<file path="config.mk">
export PLATFORM = asap7
export DESIGN_NAME = seq_multiplier
export DESIGN_NICKNAME = d
export VERILOG_FILES = /design/src/rtl/seq_multiplier_pkg.sv /design/src/rtl/seq_multiplier_mul_step.sv /design/src/rtl/seq_multiplier.sv
export SDC_FILE = /design/constraint.sdc
export NUM_CORES = 1
export LEC_CHECK = 0
export BUFFER_PORTS_ARGS = -buffer_cell BUFx2_ASAP7_75t_R
export CAP_MARGIN = 15
export CORE_MARGIN = 1
export CORE_UTILIZATION = 35
export CORNER = TC
export DETAILED_ROUTE_END_ITERATION = 8
export GPL_ROUTABILITY_DRIVEN = 1
export GPL_TIMING_DRIVEN = 0
export PLACE_DENSITY = 0.64
export SLEW_MARGIN = 20
export SYNTH_ARGS = -nofsm -noshare
export SYNTH_HDL_FRONTEND = slang
export SYNTH_SLANG_ARGS = --single-unit
</file>
<file path="constraint.sdc">
# times in ps, capacitances in fF
create_clock -name clk -period 1400 [get_ports clk]
set_input_delay 280 -clock clk [delete_from_list [all_inputs] [get_ports clk]]
set_output_delay 280 -clock clk [all_outputs]
set_load 10 [all_outputs]
</file>
<file path="src/rtl/seq_multiplier_pkg.sv">
// Shared ALU definitions for the sequential multiplier: state encoding and default width.
// No timing or flow control of its own.
package seq_multiplier_pkg;

   localparam int DEF_WIDTH = 32;

   typedef enum logic [1:0] {
      S_IDLE = 2'd0,
      S_RUN  = 2'd1,
      S_DONE = 2'd2
   } state_t;

endpackage

</file>
<file path="src/rtl/seq_multiplier_mul_step.sv">
// One shift-and-add iteration: conditional (WIDTH+1)-bit add of mcand into acc_hi, then right shift.
// Purely combinational; no backpressure.
module seq_multiplier_mul_step
   import seq_multiplier_pkg::*;
#(
   parameter int WIDTH = DEF_WIDTH
) (
   input  logic [WIDTH-1:0] acc_hi,
   input  logic [WIDTH-1:0] acc_lo,
   input  logic [WIDTH-1:0] mcand,
   output logic [WIDTH-1:0] next_hi,
   output logic [WIDTH-1:0] next_lo
);

   localparam int NS = (WIDTH + 3) / 4;

   logic [WIDTH-1:0] addend;
   logic [WIDTH:0]   sum;
   logic             rc;

   // Ripple through 4-bit slices; each slice's carry-out feeds the next slice's carry-in.
   always_comb begin
      addend = acc_lo[0] ? mcand : '0;
      sum    = '0;
      rc     = 1'b0;
      for (int s = 0; s < NS; s++) begin
         for (int k = 0; k < 4; k++) begin
            if (4 * s + k < WIDTH) begin
               sum[4*s+k] = acc_hi[4*s+k] ^ addend[4*s+k] ^ rc;
               rc = (acc_hi[4*s+k] & addend[4*s+k]) | (rc & (acc_hi[4*s+k] ^ addend[4*s+k]));
            end
         end
      end
      sum[WIDTH] = rc;
   end

   // After the shift the add's carry-out lands in the msb of next_hi, so the
   // accumulator's upper bit is always zero and need not be stored.
   assign next_hi = sum[WIDTH:1];
   assign next_lo = {sum[0], acc_lo[WIDTH-1:1]};

endmodule

</file>
<file path="src/rtl/seq_multiplier.sv">
// Unsigned shift-and-add multiplier: one step per clock, done pulses WIDTH edges after an accepted start.
// start is only honoured while busy=0 (IDLE or DONE); a start during RUN is dropped.
module seq_multiplier
   import seq_multiplier_pkg::*;
#(
   parameter int WIDTH = DEF_WIDTH
) (
   input  logic               clk,
   input  logic               rst_n,
   input  logic               start,
   input  logic [WIDTH-1:0]   a,
   input  logic [WIDTH-1:0]   b,
   output logic               busy,
   output logic               done,
   output logic [2*WIDTH-1:0] product
);

   localparam int              CW   = $clog2(WIDTH);
   localparam logic [CW-1:0]   LAST = CW'(WIDTH - 1);

   state_t           state;
   logic [CW-1:0]    count;
   logic [WIDTH-1:0] mcand;
   logic [WIDTH-1:0] acc_hi;
   logic [WIDTH-1:0] acc_lo;
   logic [WIDTH-1:0] next_hi;
   logic [WIDTH-1:0] next_lo;

   seq_multiplier_mul_step #(.WIDTH(WIDTH)) u_step (
      .acc_hi  (acc_hi),
      .acc_lo  (acc_lo),
      .mcand   (mcand),
      .next_hi (next_hi),
      .next_lo (next_lo)
   );

   always_ff @(posedge clk or negedge rst_n) begin
      if (!rst_n) begin
         state   <= S_IDLE;
         busy    <= 1'b0;
         done    <= 1'b0;
         product <= '0;
         count   <= '0;
         mcand   <= '0;
         acc_hi  <= '0;
         acc_lo  <= '0;
      end else begin
         case (state)
            S_IDLE, S_DONE: begin
               done <= 1'b0;
               if (start) begin
                  mcand  <= a;
                  acc_hi <= '0;
                  acc_lo <= b;
                  count  <= '0;
                  busy   <= 1'b1;
                  state  <= S_RUN;
               end else begin
                  state  <= S_IDLE;
               end
            end
            S_RUN: begin
               acc_hi <= next_hi;
               acc_lo <= next_lo;
               // count holds at LAST on the final step so it never wraps.
               if (count == LAST) begin
                  product <= {next_hi, next_lo};
                  busy    <= 1'b0;
                  done    <= 1'b1;
                  state   <= S_DONE;
               end else begin
                  count   <= count + CW'(1);
               end
            end
            default: begin
               busy  <= 1'b0;
               done  <= 1'b0;
               state <= S_IDLE;
            end
         endcase
      end
   end

endmodule
</file>
==> results of run 1 <==
## metal layers
layer / vias to the layer above / share of wire (%) / global-route usage, %
M7: - / 0.18 / 0.1311
M6: 2 / 0 / 0
M5: 2 / 3.1 / 2.223
M4: 90 / 13 / 2.859
M3: 636 / 46 / 15.13
M2: 4910 / 37 / 19.13
M1: 3139 / - / -
## cell usage after synthesis (all sizes together)
master	count
DFFASRHQN	168
AO221	32
AOI221	1
AOI21	4
NOR3	1
NOR2	62
INV	195
OR3	4
OR2	1
AND2	2
OAI22	1
NAND2	4
BUF	70
AO21	32
OA21	82
OA31	1
AND3	31
AND4	1
AO31	1
OAI21	3
OR5	1
OR4	64
FA	31
TIEHI	1
AO32	33
XNOR2	2
## layout make-up
cell class                      count  share of cell area (%)
Tap cell                          136                   2.653
Timing Repair Buffer              137                   7.257
Sequential cell                   168                   42.61
Clock inverter                      5                  0.2536
Inverter                          195                   5.716
Buffer                             70                   3.941
Clock buffer                       27                   3.209
Multi-Input combinational cell    394                   29.45
Tie cell                          168                   4.916
## state kept, by name, summed over array words and instances (netlist names)
| signal | flops |
|---|---|
| busy | 1 |
| acc_hi | 32 |
| state | 1 |
| mcand | 32 |
| acc_lo | 32 |
| count | 5 |
| product | 64 |
| done | 1 |
## kinds of logic after synthesis
| kind of cell | Yosys count | share of synthesized area, % |
|---|---|---|
| AO/OA/AOI/OAI | 190 | 17.48 |
| XOR/XNOR | 2 | 0.2632 |
| adder cells (fa/ha/maj) | 31 | 5.193 |
| buffers and inverters | 265 | 11.63 |
| flip-flops | 168 | 52.26 |
| other | 1 | 0.03589 |
| AND/OR/NAND/NOR | 171 | 13.14 |
## how the worst min path moves through the flow
stage	from	endpoint	slack, ps	cells past startpoint
after floorplan	count[4]	count[4]	59	1
after global placement	count[4]	count[4]	61	1
after detailed placement	count[4]	count[4]	62	1
after CTS	count[4]	count[4]	61	1
after global routing	count[4]	count[4]	65	1
final	count[4]	count[4]	61	1
## through the flow
stage | util, % | worst slack [ps] | area [um^2] | hold slack [ps] | TNS (ps)
2_1_floorplan | - | 2.833 | 129.2 | 58.81 | 0
3_3_place_gp | 41.73 | -83.50 | 142.8 | 61.05 | -309.3
3_5_place_dp | 42.01 | -90.57 | 143.7 | 61.69 | -360.4
4_1_cts | 43.70 | -79.64 | 149.5 | 61.07 | -272.1
5_1_grt | 43.70 | -144.6 | 149.5 | 64.73 | -749.9
6_report | 43.70 | -52.89 | 149.5 | 60.52 | -127.0
## report_power, final
group	switching (uW)	total (uW)	internal (uW)
combinational	316	522	206
sequential	29.2	278	249
clock	53.0	123	70.1
## timing repair
| action | in CTS | in global routing |
|---|---|---|
| pin swaps | 6 | 6 |
| setup endpoints to repair | 7 | 9 |
| gates resized for setup | 4 | 0 |
| setup buffers | 4 | 0 |
| hold buffers | 0 | 0 |
==> impl_metrics.yaml, run 1 <==
outcome:
  status: "finished with violations"
  violations: "negative setup slack"
pwr:
  p_per_area_mw_per_mm2: 6173
  ir_drop_mv: 1.643
  power_uw: 922.6
  p_leak_uw: 0.09523
timing:
  final_hold_viol_count: 0
  clock.fmax_ghz: 0.6883
  setup_violations: 5
  worst_clock_skew_ps: 8.476
  slew_headroom_pct: 58.72
  slew_violations: 0
  timing.final.ws_setup_ps: -52.89
  fin_crit_ps: 1453
  worstMarginPinSlew_ps: 132.1
  rsz0062_at_grt: "yes"
  post-route-period-util_pct: 103.8
die:
  die_h_um: 20.66
  io_pins: 133
  fp-row-count: 68
  die_area_um2: 426.8
  core-area_um2: 342.0
  die_w_um: 20.66
  start_util_pct: 35.63
critical_path:
  r2r_slack_ps: -53
  cp-end-kind: "flip-flop"
  required_ps: 1467
  crit_top_cell: "FAx1"
  cp_top_family: "adder cells"
  cpMaxStageDelayCell: "FAx1"
  crit_arrival_ps: 1520
  max_stage_delay_ps: 66
  critPathMaxFanout: 6
  crit_end: "product[62]"
  criticalPathCategory: "reg -> reg"
  r2r_end: "product[62]"
  ff2ff_path_depth: 65
  critPathLaunch: "acc_lo[0]"
  crit_buf_inv: 31
  crit_path_start_kind: "flip-flop"
  r2r-start: "acc_lo[0]"
  cp.depth: 65
yosys:
  yosys_register_bits: 168
  synth_cell_types: 29
  ys_seq_area_share_pct: 52.26
  synthTopCellsByArea: "DFFASRHQNx1, INVx1, OA21x2"
  syn_area_um2: 121.9
  synth_warnings: 1
  synth_top_area_share_pct: 52.26
  synthCells: 828
  syn_area_per_cell_um2: 0.1472
  yosys.area.top_type: "DFFASRHQNx1"
cells_and_area:
  multi_input_area_um2: 44.02
  fill_cells: 1759
  antennaDiodeCount: 0
  layout_common_cells: "INVx1, BUFx2, DFFASRHQNx1, TIEHIx1, OA21x2"
  area_growth_pct: 22.66
  instances_no_fill: 1300
  drive_gt1_share_pct: 28.35
  final_common_cell: "INVx1"
  regArea_um2: 63.69
  nNetsFinal: 1249
cts:
  clk_latency_ps: 89
  h-tree-depth: 4
  cts_tree: "built"
  clkTransAtPathRegs_ps: 16
  clockBufferDepth: 2
  clkSinkCount: 168
  numCtsBuffers: 17
  root_buffer: "BUFx4"
routing:
  firstDrtPassIters: 4
  drt_iter0_markers: 283
  drt-m2-wl_mm: 1.035
  routedWlPerCell_um: 2.132
  num_vias: 8779
  antenna_left: 0
  drc: 0
  m4WireLength_um: 356
  wl_mm: 2.772
  wl_m3_mm: 1.287
  routed_via_density: 6.753
place:
  dp.cells: 1264
  gp_congestion: 0.5623
  io_buffer_count: 131
  dpl.hpwl_mm: 2.070
worst_hold_path:
  min_path_type: "reg -> reg"
flow_run:
  max-cap-violations: 0
grt:
  grt_pass1_vias: 7932
  grt_pass1_wl_mm: 4.296
  grt_usage_pct: 8.003
  gr-total-overflow: 0
  grt_max_degree: 63
Power figures use the tool's default switching activity.
==> run 2, diff against run 1 <==
--- a/config.mk
+++ b/config.mk
@@ -7,13 +7,15 @@
 export LEC_CHECK = 0
 export BUFFER_PORTS_ARGS = -buffer_cell BUFx2_ASAP7_75t_R
 export CAP_MARGIN = 15
+export CELL_PAD_IN_SITES_DETAIL_PLACEMENT = 1
+export CELL_PAD_IN_SITES_GLOBAL_PLACEMENT = 2
 export CORE_MARGIN = 1
 export CORE_UTILIZATION = 35
 export CORNER = TC
 export DETAILED_ROUTE_END_ITERATION = 8
 export GPL_ROUTABILITY_DRIVEN = 1
 export GPL_TIMING_DRIVEN = 0
-export PLACE_DENSITY = 0.64
+export PLACE_DENSITY = 0.84
 export SLEW_MARGIN = 20
 export SYNTH_ARGS = -nofsm -noshare
 export SYNTH_HDL_FRONTEND = slang
==> run 2 against run 1 <==
The flow still finishes with violations (negative setup slack); die area did not move; register-to-register slack barely moved; first-iteration DRC count is 28% lower; sequential power about the same; clock-buffer cell count is 6 lower.
==> impl_metrics.yaml, run 2 (same netlist as run 1, synthesis figures left out) <==
timing:
  rsz0062_at_grt: "yes"
  slew_violations: 0
  clock.fmax_ghz: 0.6876
  slew_headroom_pct: 56.17
  post-route-period-util_pct: 103.9
  final_hold_viol_count: 0
  fin_crit_ps: 1454
  timing.final.ws_setup_ps: -54.33
  setup_violations: 5
  worst_clock_skew_ps: 6.341
  worstMarginPinSlew_ps: 140.2
  fin_tns_setup_ps: -152.6
pwr:
  ir_drop_mv: 1.451
  p_leak_uw: 0.09531
  p_per_area_mw_per_mm2: 6171
  power_uw: 924.2
critical_path:
  criticalPathCategory: "reg -> reg"
  max_stage_delay_ps: 67
  crit_path_start_kind: "flip-flop"
  critPathMaxFanout: 7
  cp-end-kind: "flip-flop"
  ff2ff_path_depth: 65
  cpMaxStageDelayCell: "FAx1"
  crit_top_cell: "FAx1"
  required_ps: 1467
  cp_top_family: "adder cells"
  crit_buf_inv: 31
  cp.depth: 65
  crit_arrival_ps: 1521
routing:
  routed_via_density: 6.767
  antenna_left: 0
  wl_mm: 2.908
  drc: 0
  drt_iter0_markers: 204
  num_vias: 8811
  routedWlPerCell_um: 2.233
  firstDrtPassIters: 4
cts:
  clkTransAtPathRegs_ps: 17
  numCtsBuffers: 17
  clockBufferDepth: 2
  ctsHoldBuffers: 0
  h-tree-depth: 4
  cts_tree: "built"
  root_buffer: "BUFx4"
  clkSinkCount: 168
  clk_latency_ps: 88
cells_and_area:
  antennaDiodeCount: 0
  largest_reg_flops: 64
  regMostFlops: "product"
  drive_gt1_share_pct: 28.47
  area_growth_pct: 22.89
  layout_common_cells: "INVx1, BUFx2, DFFASRHQNx1, TIEHIx1, OA21x2"
  instances_no_fill: 1302
  nNetsFinal: 1251
  final_core_util_pct: 43.78
  final_common_cell: "INVx1"
grt:
  grt_usage_pct: 8.412
  grt_pass1_wl_mm: 4.521
  grt_max_degree: 60
  gr-total-overflow: 0
  grt_pass1_vias: 8388
die:
  core-area_um2: 342.0
  start_util_pct: 35.63
  fp-row-count: 68
  die_w_um: 20.66
  die_area_um2: 426.8
  die_h_um: 20.66
  io_pins: 133
worst_hold_path:
  min_path_type: "reg -> reg"
  holdPathStages: 1
place:
  dpl.hpwl_mm: 2.159
  dp.cells: 1264
  gp_congestion: 0.5498
  io_buffer_count: 131
outcome:
  violations: "negative setup slack"
  status: "finished with violations"
flow_run:
  max-cap-violations: 0
run 2: cell count changes in the layout (fill, tap and decap cells not counted), sizes merged:
cell,change
BUF,-4
CKINVDC,+1
INV,+5
run 2: cell type report:
type	count	area (um^2)
buffer	70	5.890
clock buffer	21	3.995
clock inverter	11	1.283
fill	2207	192.3
inverter	195	8.544
multi-input combinational	394	44.02
sequential	168	63.69
tap	136	3.966
tie	168	7.348
timing repair buffer	139	11.02
run 2: worst reg2reg max path, delay by kind of cell, from the launching register on:
family | cells | stage delay [ps]
and+or+nand+nor | 2 | 38
AOI/OAI and AO/OA | 1 | 22
buffers and inverters | 31 | 554
adders and majority gates | 31 | 761
DFF | 1 | 59
run 2: worst paths after layout:
path	startpoint	slack [ps]	end
max reg2reg	acc_lo[0]	-54	product[62]
min reg2reg	count[4]	61	count[4]
max in group asynchronous	rst_n	1045	product[54]
min in group asynchronous	rst_n	190	product[9]
max	acc_lo[0]	-54	product[62]
min	count[4]	61	count[4]
run 2: report_power, final:
part           internal, uW  switching, uW  total, uW
sequential              248           29.6        278
clock                  62.8           59.1        122
combinational           208            317        524
total                   519            405        924
run 2: timing repair:
action | in CTS | in global routing
pin swaps | 6 | 8
setup buffers | 3 | 3
endpoints found under the setup margin | 7 | 10
resized for setup | 4 | 0
run 2: routing by layer:
layer,vias to the layer above,routed length (um),GRT usage [%],part of all wire (%)
M7,-,0,0,0
M6,0,0,0,0
M5,0,84,2.175,2.9
M4,81,263,2.523,9.0
M3,487,1410,16.59,48
M2,5100,1150,19.96,40
M1,3143,-,-,-
run 2: through the flow:
stage	cell area, um^2	hold slack, ps	worst slack, ps
3_3_place_gp	142.8	61.12	-92.87
3_5_place_dp	143.7	61.66	-92.12
5_1_grt	149.8	64.53	-171.0
2_1_floorplan	129.2	58.81	2.833
4_1_cts	149.5	61.20	-87.56
6_report	149.8	60.68	-54.33
